File: config.mk
export PLATFORM = asap7
export DESIGN_NAME = ucsbece154_icache
export DESIGN_NICKNAME = d
export VERILOG_FILES = /design/src/rtl/ucsbece154_icache_pkg.sv /design/src/rtl/ucsbece154_icache_array.sv /design/src/rtl/ucsbece154_icache.sv
export SDC_FILE = /design/constraint.sdc
export NUM_CORES = 1
export LEC_CHECK = 0
export BUFFER_PORTS_ARGS = -buffer_cell BUFx2_ASAP7_75t_R
export CORE_UTILIZATION = 30
export CORNER = BC
export DETAILED_ROUTE_END_ITERATION = 7
export PLACE_DENSITY = 0.51
export SYNTH_ARGS = -nofsm -noshare
export SYNTH_HDL_FRONTEND = slang
export SYNTH_HIERARCHICAL = 1
export SYNTH_MINIMUM_KEEP_SIZE = 0
export SYNTH_SLANG_ARGS = --single-unit
File: constraint.sdc
# times in ps, capacitances in fF
create_clock -name clk -period 1550 [get_ports clk]
set_input_delay 310 -clock clk [delete_from_list [all_inputs] [get_ports clk]]
set_output_delay 310 -clock clk [all_outputs]
set_load 5 [all_outputs]
File: src/rtl/ucsbece154_icache_pkg.sv
// rtl/ucsbece154_icache_pkg.sv - shared defaults, FSM encoding and address helpers for the instruction cache
package ucsbece154_icache_pkg;

    localparam int ICACHE_NUM_SETS    = 8;
    localparam int ICACHE_BLOCK_WORDS = 4;

    typedef enum logic [2:0] {
        ST_IDLE          = 3'd0,
        ST_REQ           = 3'd1,
        ST_WAIT          = 3'd2,
        ST_FILL_DEMAND   = 3'd3,
        ST_FILL_PREFETCH = 3'd4
    } icache_state_t;

    function automatic int offset_bits(input int block_words);
        return $clog2(block_words) + 2;
    endfunction

endpackage

File: src/rtl/ucsbece154_icache_array.sv
// rtl/ucsbece154_icache_array.sv - valid/tag/data storage with one async read index and one write port
module ucsbece154_icache_array
    import ucsbece154_icache_pkg::*;
#(
    parameter int NUM_SETS    = ICACHE_NUM_SETS,
    parameter int BLOCK_WORDS = ICACHE_BLOCK_WORDS,
    parameter int INDEX_W     = $clog2(NUM_SETS),
    parameter int TAG_W       = 32 - offset_bits(BLOCK_WORDS) - $clog2(NUM_SETS)
) (
    input  logic                         clk,
    input  logic                         reset,
    input  logic [INDEX_W-1:0]           rd_index,
    output logic                         rd_valid,
    output logic [TAG_W-1:0]             rd_tag,
    output logic [BLOCK_WORDS-1:0][31:0] rd_data,
    input  logic [INDEX_W-1:0]           wr_index,
    input  logic [BLOCK_WORDS-1:0]       wr_word_en,
    input  logic [BLOCK_WORDS-1:0][31:0] wr_data,
    input  logic                         wr_tag_en,
    input  logic [TAG_W-1:0]             wr_tag,
    input  logic                         wr_valid_set,
    input  logic                         wr_valid_clr
);

    logic [NUM_SETS-1:0]          valid_q, valid_d;
    logic [TAG_W-1:0]             tag_q  [NUM_SETS];
    logic [TAG_W-1:0]             tag_d  [NUM_SETS];
    logic [BLOCK_WORDS-1:0][31:0] data_q [NUM_SETS];
    logic [BLOCK_WORDS-1:0][31:0] data_d [NUM_SETS];

    assign rd_valid = valid_q[rd_index];
    assign rd_tag   = tag_q[rd_index];
    assign rd_data  = data_q[rd_index];

    // set wins over clear so a single-beat fill ends valid
    always_comb begin
        valid_d = valid_q;
        tag_d   = tag_q;
        data_d  = data_q;
        if (wr_valid_clr) valid_d[wr_index] = 1'b0;
        if (wr_valid_set) valid_d[wr_index] = 1'b1;
        if (wr_tag_en)    tag_d[wr_index]   = wr_tag;
        for (int w = 0; w < BLOCK_WORDS; w++) begin
            if (wr_word_en[w]) data_d[wr_index][w] = wr_data[w];
        end
    end

    always_ff @(posedge clk or negedge reset) begin
        if (!reset) valid_q <= '0;
        else        valid_q <= valid_d;
    end

    always_ff @(posedge clk) begin
        tag_q  <= tag_d;
        data_q <= data_d;
    end

endmodule

File: src/rtl/ucsbece154_icache.sv
// rtl/ucsbece154_icache.sv - direct-mapped icache with critical-word-first fill and one-block prefetch buffer
module ucsbece154_icache
    import ucsbece154_icache_pkg::*;
#(
    parameter int NUM_SETS    = ICACHE_NUM_SETS,
    parameter int BLOCK_WORDS = ICACHE_BLOCK_WORDS
) (
    input  logic        clk,
    input  logic        reset,
    input  logic        ReadEnable,
    input  logic [31:0] ReadAddress,
    output logic [31:0] Instruction,
    output logic        Ready,
    output logic        MemReadRequest,
    output logic [31:0] MemReadAddress,
    input  logic [31:0] MemDataIn,
    input  logic        MemDataReady
);

    localparam int OB     = offset_bits(BLOCK_WORDS);
    localparam int WOFF_W = $clog2(BLOCK_WORDS);
    localparam int IW     = $clog2(NUM_SETS);
    localparam int TW     = 32 - OB - IW;
    localparam int BA_W   = 32 - OB;
    localparam int CW     = $clog2(2 * BLOCK_WORDS) + 1;
    localparam logic [CW-1:0] DEMAND_LAST = CW'(BLOCK_WORDS - 1);
    localparam logic [CW-1:0] PF_LAST     = CW'(2 * BLOCK_WORDS - 1);

    icache_state_t                state_q, state_d;
    logic [CW-1:0]                beat_q, beat_d;
    logic [31:0]                  miss_addr_q, miss_addr_d;
    logic                         pf_valid_q, pf_valid_d;
    logic [BA_W-1:0]              pf_block_q, pf_block_d;
    logic [BLOCK_WORDS-1:0][31:0] pf_data_q, pf_data_d;

    logic [WOFF_W-1:0] rd_off, miss_off, fill_word;
    logic [IW-1:0]     rd_idx, miss_idx;
    logic [TW-1:0]     rd_tag_addr, miss_tag;
    logic [BA_W-1:0]   rd_block, miss_block;
    logic              addr_unused;

    assign rd_off      = ReadAddress[OB-1:2];
    assign rd_idx      = ReadAddress[OB+IW-1:OB];
    assign rd_tag_addr = ReadAddress[31:OB+IW];
    assign rd_block    = ReadAddress[31:OB];
    assign addr_unused = ^ReadAddress[1:0];
    assign miss_off    = miss_addr_q[OB-1:2];
    assign miss_idx    = miss_addr_q[OB+IW-1:OB];
    assign miss_tag    = miss_addr_q[31:OB+IW];
    assign miss_block  = miss_addr_q[31:OB];
    assign fill_word   = miss_off + beat_q[WOFF_W-1:0];

    logic                         line_valid;
    logic [TW-1:0]                line_tag;
    logic [BLOCK_WORDS-1:0][31:0] line_data;
    logic [IW-1:0]                wr_index;
    logic [BLOCK_WORDS-1:0]       wr_word_en;
    logic [BLOCK_WORDS-1:0][31:0] wr_data;
    logic                         wr_tag_en, wr_valid_set, wr_valid_clr;
    logic [TW-1:0]                wr_tag;
    logic                         cache_hit, pf_hit;

    ucsbece154_icache_array #(
        .NUM_SETS(NUM_SETS), .BLOCK_WORDS(BLOCK_WORDS), .INDEX_W(IW), .TAG_W(TW)
    ) u_array (
        .clk(clk), .reset(reset),
        .rd_index(rd_idx), .rd_valid(line_valid), .rd_tag(line_tag), .rd_data(line_data),
        .wr_index(wr_index), .wr_word_en(wr_word_en), .wr_data(wr_data),
        .wr_tag_en(wr_tag_en), .wr_tag(wr_tag),
        .wr_valid_set(wr_valid_set), .wr_valid_clr(wr_valid_clr)
    );

    assign cache_hit      = line_valid && (line_tag == rd_tag_addr);
    assign pf_hit         = pf_valid_q && (pf_block_q == rd_block);
    assign MemReadAddress = miss_addr_q;

    always_ff @(posedge clk or negedge reset) begin
        if (!reset) begin
            state_q     <= ST_IDLE;
            beat_q      <= '0;
            miss_addr_q <= '0;
            pf_valid_q  <= 1'b0;
            pf_block_q  <= '0;
            pf_data_q   <= '0;
        end else begin
            state_q     <= state_d;
            beat_q      <= beat_d;
            miss_addr_q <= miss_addr_d;
            pf_valid_q  <= pf_valid_d;
            pf_block_q  <= pf_block_d;
            pf_data_q   <= pf_data_d;
        end
    end

    // beat counter advances on MemDataReady only, so imem may insert idle cycles
    always_comb begin
        state_d     = state_q;
        beat_d      = beat_q;
        miss_addr_d = miss_addr_q;
        pf_valid_d  = pf_valid_q;
        pf_block_d  = pf_block_q;
        pf_data_d   = pf_data_q;
        case (state_q)
            ST_IDLE: begin
                if (ReadEnable && pf_hit) begin
                    pf_valid_d = 1'b0;
                end else if (ReadEnable && !cache_hit) begin
                    miss_addr_d = {ReadAddress[31:2], 2'b00};
                    pf_valid_d  = 1'b0;
                    state_d     = ST_REQ;
                end
            end
            ST_REQ: begin
                beat_d  = '0;
                state_d = ST_WAIT;
            end
            ST_WAIT, ST_FILL_DEMAND: begin
                if (MemDataReady) begin
                    beat_d  = beat_q + 1'b1;
                    state_d = (beat_q == DEMAND_LAST) ? ST_FILL_PREFETCH : ST_FILL_DEMAND;
                end
            end
            ST_FILL_PREFETCH: begin
                if (MemDataReady) begin
                    pf_data_d[beat_q[WOFF_W-1:0]] = MemDataIn;
                    beat_d = beat_q + 1'b1;
                    if (beat_q == PF_LAST) begin
                        pf_valid_d = 1'b1;
                        pf_block_d = miss_block + 1'b1;
                        state_d    = ST_IDLE;
                    end
                end
            end
            default: state_d = ST_IDLE;
        endcase
    end

    always_comb begin
        Ready          = 1'b0;
        Instruction    = '0;
        MemReadRequest = 1'b0;
        wr_index       = rd_idx;
        wr_word_en     = '0;
        wr_data        = pf_data_q;
        wr_tag         = rd_tag_addr;
        wr_tag_en      = 1'b0;
        wr_valid_set   = 1'b0;
        wr_valid_clr   = 1'b0;
        case (state_q)
            ST_IDLE: begin
                if (ReadEnable && (cache_hit || pf_hit)) begin
                    Ready       = 1'b1;
                    Instruction = cache_hit ? line_data[rd_off] : pf_data_q[rd_off];
                    if (pf_hit) begin
                        wr_word_en   = '1;
                        wr_tag_en    = 1'b1;
                        wr_valid_set = 1'b1;
                    end
                end
            end
            ST_REQ: MemReadRequest = 1'b1;
            ST_WAIT, ST_FILL_DEMAND: begin
                if (MemDataReady) begin
                    wr_index              = miss_idx;
                    wr_tag                = miss_tag;
                    wr_word_en[fill_word] = 1'b1;
                    wr_data[fill_word]    = MemDataIn;
                    if (beat_q == '0) begin
                        Ready        = ReadEnable;
                        Instruction  = ReadEnable ? MemDataIn : '0;
                        wr_valid_clr = 1'b1;
                    end
                    if (beat_q == DEMAND_LAST) begin
                        wr_tag_en    = 1'b1;
                        wr_valid_set = 1'b1;
                    end
                end
            end
            ST_FILL_PREFETCH: begin
                if (ReadEnable && cache_hit) begin
                    Ready       = 1'b1;
                    Instruction = line_data[rd_off];
                end
            end
            default: ;
        endcase
    end

endmodule
; ---- Word level (Yosys, flattened, before mapping)
; Cells that the tools add are included.
[word_totals]
regBits = 1426
output_inout_bits = 66
[op_classes]
n_addsub = 3
order_cmp = 11
n_eq_ne = 15
mux = 88
n_bitwise = 6
reduce_logical = 24
[op_table]
columns = operator, n
row1 = 1024-bit bitwise mux, 4
row2 = 1024-bit two-way mux, 4
row3 = 128-bit demux with 3-bit select, 4
row4 = 128-bit two-way mux, 5
row5 = 128-bit binary-select mux with 3-bit select, 1
row6 = 32-bit two-way mux, 11
row7 = 128-bit bitwise mux, 2
row8 = 200-bit bitwise mux, 1
row9 = 32-bit binary-select mux with 2-bit select, 2
row10 = 32-bit demux with 2-bit select, 2
row11 = 25-bit two-way mux, 5
row12 = 96-bit two-way mux, 1
row13 = 32-bit one-hot mux with 3 select lines, 1
row14 = 25-bit binary-select mux with 3-bit select, 1
row15 = 25-bit demux with 3-bit select, 1
row16 = 64-bit two-way mux, 1
row17 = "28-bit by 1-bit adder with 28-bit output, second input constant", 1
row18 = 28-bit == test, 1
row19 = 25-bit == test, 1
row20 = 3-bit two-way mux, 8
row21 = 1-bit two-way mux, 19
row22 = 4-bit two-way mux, 4
row23 = 8-bit two-way mux, 2
row24 = 4-bit one-hot mux with 2 select lines, 2
row25 = 39 further kinds, 63

; ---- Depth between registers and ports, before layout
[logic_depth]
depth_word = 17
ltp_mapped = 14

; ---- By module
; Netlist, hierarchy kept.
[modules_own_cells]
columns = module, n_inst, cells_per_inst, area_per_inst_um2
row1 = ucsbece154_icache_array, 1, 6338, 806.289
row2 = ucsbece154_icache, 1, 1826, 220.945

; ---- Worst setup path before layout
; No wires, ideal clock.
[synth_timing]
kind = input to output
startpoint = input ReadAddress[5]
endpoint = output Instruction[10]
arrival_time_ps = 625.6
required_time_ps = 1240.0
slack_ps = 614.4
cell_stages = 14
path_buffers = 4
cell_sequence = BUFx6f -> BUFx3 -> BUFx2 -> NAND2x1 -> OA211x2 -> OR4x1 -> XOR2x2 -> OR4x1 -> OR5x1 -> OR2x2 -> BUFx2 -> OA22x2 -> AO21x1 -> AO222x2
[synth_between]
elab_chain_len = 10
word_cells_on_any_way = 22
classes_between = 2 x eq/ne / 14 x mux / 1 x bitwise / 5 x reduce/logical
[synth_rtl]
columns = item, line_no
row1 = start: declaration, ucsbece154_icache.sv:11  ; input logic [31:0] ReadAddress,
row2 = 3-bit inverter with 4-bit output (implied by the code) *, ucsbece154_icache_array.sv:32  ; assign rd_tag = tag_q[rd_index];
row3 = 25-bit binary-select mux with 3-bit select *, ucsbece154_icache_array.sv:32
row4 = 25-bit two-way mux (implied by the code) * (2 in a row), ucsbece154_icache_array.sv:32
row5 = via line_tag[4], ucsbece154_icache.sv:54  ; logic [TW-1:0] line_tag;
row6 = 25-bit == test *, ucsbece154_icache.sv:73  ; assign cache_hit = line_valid && (line_tag == rd_tag_addr);
row7 = 1-bit logical AND *, ucsbece154_icache.sv:73
row8 = 1-bit logical OR, ucsbece154_icache.sv:151  ; if (ReadEnable && (cache_hit || pf_hit)) begin
row9 = 1-bit logical AND, ucsbece154_icache.sv:151
row10 = 32-bit two-way mux, ucsbece154_icache.sv:151
row11 = 32-bit one-hot mux with 3 select lines *, ucsbece154_icache.sv:149  ; case (state_q)
row12 = end: declaration, ucsbece154_icache.sv:12  ; output logic [31:0] Instruction,
; The timed path passes the listed nets; every way through them passes the cells marked *. The select of a mux whose other input is x is not followed.

; ---- Worst setup path after layout
[layout_timing]
startpoint = input ReadAddress[6]
endpoint = output Instruction[22]
; The elaborated chain is that of the path after synthesis.

==> impl_metrics.tcl <==
set metrics [dict create \
    drtIter0Drc 1833 \
    chipHeight_um 60.5 \
    htreeDepth 3 \
    timing_hold_violations_final 0 \
    dieArea_sq_um 3660 \
    p_int_mw 4.49 \
    synth-seq-cells 1426 \
    finalMaxSlewViolations 0 \
    cp-start-kind "input port" \
    clock_latency_ps 90 \
    power_frac_comb 0.330 \
    power_switching_share 0.314 \
    setup_ws_ps 343 \
    hpwl_um 15900 \
    start_util 0.301 \
    seq_power_share 0.459 \
    ant_nets 0 \
    rsz0062_at_grt "no" \
    grt_max_degree 130 \
    syn_area_per_cell_sq_um 0.126 \
    netSwitchingPower_mw 2.05 \
    core_sq_um 3410 \
    relSlewSlack 0.106 \
    fmax_ghz 0.829 \
    syn_inst 8164 \
    synth.distinct_cells 46 \
    die_w_um 60.5 \
    syn_to_final_growth_pct 2.76 \
    power_density_nw_per_um2 6200 \
    critPathMaxStageDelay_ps 75 \
    path_clk_slew_ps 14 \
    place_ws_ps 353 \
    fin_nets 7980 \
    setup_tns_ps 0 \
    grt.total_usage 0.0842 \
    drc 0 \
    grt_pass1_wl_um 38000 \
    critical_path_class "in -> out" \
    critPathMaxFanout 61 \
    finalWirelength_um 26900 \
    rows 216 \
    leakagePower_nw 653 \
    grt_pass1_vias 59900 \
    gp_congestion 0.563 \
    wire_per_inst_um 3.11 \
    drt_first_pass_iters 6 \
    synth_area_sq_um 1030 \
    synthArstFlopShare 0.142 \
    gr-total-overflow 0 \
    dp_cells 8478 \
    setup_viol_count_final 0 \
    path_common_cell "BUFx3" \
    min_period_ps 1207 \
    cts_sinks 1426 \
    synth-seq-area-share 0.422 \
    clkPwrFrac 0.211 \
    cp_data_required_time_ps 1240 \
    via_count 69400 \
    clock_skew_ps 15.0 \
    cts_buffers 82 \
    cts_tree "built" \
    clk_path_buf_depth 3 \
    max-cap-violations 0 \
    crit_buf_inv 5 \
    io_pins 134 \
    fin_crit_sh 0.779 \
    cts_setup_buffers 0 \
    outcome "complete, no violations" \
    drive_above_1_share 0.197 \
    power_mw 6.54 \
    diodes 0 \
    worst_ir_drop_vdd_uv 1530 \
    cpMaxStageDelayCell "BUFx3" \
    cts_resized 0 \
    ys_warn_count 33 \
    synthFlopType "DFFHQNx1" \
    nFillCells 15200 \
    postCtsHoldBufs 0 \
    worstPathArrival_ps 897 \
    final_cell_count_no_fill 8630 \
    path_cells "BUFx2 > NOR2x2 > BUFx3 > OA211x2 > OR4x1 > AO22x1 > OR4x1 > OR3x1 > BUFx3 > OR3x1 > AOI21x1 > BUFx3 > AO222x2 > BUFx2" \
    crit_family "simple AND/OR/NAND/NOR gates" \
    cp-end-kind "primary output" \
    tightest_slew_ps 286 \
    hp-class "reg -> reg" \
    io_buffers 129 \
    viasPerCell 8.04 \
    cts_root_buffer "BUFx16f" \
]
final timing paths:
path | from | endpoint | slack (ps) | cells after the start
worst max-delay path | ReadAddress[6] | Instruction[22] | 343 | 14
worst min-delay path | u_array/data_q[623] | u_array/data_q[623] | 36 | 1
worst max register to register | state_q[2] | u_array/data_q[196] | 971 | 8
worst min register to register | u_array/data_q[623] | u_array/data_q[623] | 36 | 1
max in group asynchronous | reset | pf_data_q[14] | 1191 | 2
min in group asynchronous | reset | pf_data_q[3] | 243 | 1
layer usage:
layer | wire length, um | vias up | global-route usage | share of wire
M1 | - | 26200 | - | -
M2 | 12000 | 39600 | 0.218 | 0.45
M3 | 12200 | 3425 | 0.162 | 0.46
M4 | 2210 | 246 | 0.0212 | 0.082
M5 | 418 | 8 | 0.00985 | 0.016
M6 | 21 | 0 | 0 | 0.00078
M7 | 0 | - | 0 | 0
synth_stat cells (31+ instances only):
library cell  number  share of area
DFFHQNx1        1224           0.35
OA21x2            92         0.0091
OR4x1            170          0.017
DFFASRHQNx1      202          0.075
AND3x1            64         0.0055
AO21x2           112          0.011
NOR2x1          1309           0.11
INVx1            782          0.033
BUFx6f            62         0.0088
OA211x2          692          0.079
AND2x2           114         0.0097
AO21x1          1397           0.12
NAND2x1          859          0.073
OR2x2             39         0.0033
BUFx2            560          0.040
OAI21x1          121          0.014
BUFx3            108         0.0092
OA22x2            31         0.0044
power groups by stage:
stage	clock network (mW)	registers (mW)	logic, mW
global placement	0	3.05	2.12
finish	1.38	3.00	2.16
CTS	1.39	3.01	2.15
detailed placement	0	3.05	2.14
floorplan	0	3.01	1.99
global route	1.43	3.04	2.27
worst reg2reg max path, stage by stage, from the launching register on:
cell and delay (ps):
DFFASRHQNx1 61, INVx1 29, OR3x1 87, AO21x1 97, INVx2 84, AND3x2 80, BUFx3 50, NOR2x1 65
AO21x2 22
cell type report:
class | instances | area (sq um) | share of cell area
inverters | 786 | 34.5 | 0.0327
multi-input cells | 5195 | 495 | 0.469
clock buffers | 127 | 43.1 | 0.0408
flip-flops and latches | 1426 | 433 | 0.411
well taps | 650 | 19.0 | 0.0180
clock inverters | 25 | 3.60 | 0.00341
tie cells | 204 | 8.92 | 0.00845
repair buffers | 217 | 17.8 | 0.0169
state kept, by name (all words and copies together) (netlist names):
register / flops
pf_valid_q: 1
MemReadAddress: 30
beat_q: 4
u_array/tag_q: 200
pf_data_q: 128
u_array/valid_q: 8
u_array/data_q: 1024
pf_block_q: 28
state_q: 3
placed cells by master (no fill, tap or decap), types with 10 or more instances in the layout:
| master | synthesis | routed |
|---|---|---|
| AO21x1 | 1397 | 1395 |
| NOR2x1 | 1309 | 1309 |
| DFFHQNx1 | 1224 | 1224 |
| NAND2x1 | 859 | 859 |
| INVx1 | 782 | 780 |
| OA211x2 | 692 | 692 |
| DFFASRHQNx1 | 202 | 202 |
| TIEHIx1 | 2 | 202 |
| OR4x1 | 170 | 170 |
| BUFx2 | 560 | 146 |
| OAI21x1 | 121 | 121 |
| AO21x2 | 112 | 114 |
| AND2x2 | 114 | 114 |
| OA21x2 | 92 | 92 |
| BUFx24 | 0 | 85 |
| BUFx3 | 108 | 79 |
| AND3x1 | 64 | 47 |
| OR2x2 | 39 | 39 |
| OA22x2 | 31 | 31 |
| XNOR2x2 | 26 | 26 |
| AO22x1 | 25 | 25 |
| AND3x2 | 4 | 21 |
| AO222x2 | 20 | 20 |
| OR3x1 | 17 | 17 |
| AND4x2 | 0 | 16 |
| AOI21x1 | 15 | 15 |
| OAI22x1 | 14 | 14 |
| XOR2x2 | 13 | 13 |
| BUFx12 | 0 | 13 |
| INVx3 | 1 | 12 |
| AND4x1 | 26 | 10 |
stage by stage:
| stage | utilization | hold slack [ps] | area, sq um |
|---|---|---|---|
| 2_1_floorplan | - | 35.3 | 1040 |
| 3_3_place_gp | 0.296 | 36.0 | 1010 |
| 3_5_place_dp | 0.296 | 36.3 | 1010 |
| 4_1_cts | 0.309 | 36.6 | 1060 |
| 5_1_grt | 0.309 | 36.8 | 1060 |
| 6_report | 0.309 | 36.3 | 1060 |
cell families after synthesis:
kind of cell    Yosys count  share of synthesized area
compound gates         2529                      0.248
xor+xnor                 40                    0.00626
buf+inv                1540                     0.0963
flops                  1426                      0.422
other cells               3                   0.000128
simple gates           2626                      0.228
Note: power is estimated with default switching activity, not from simulation.
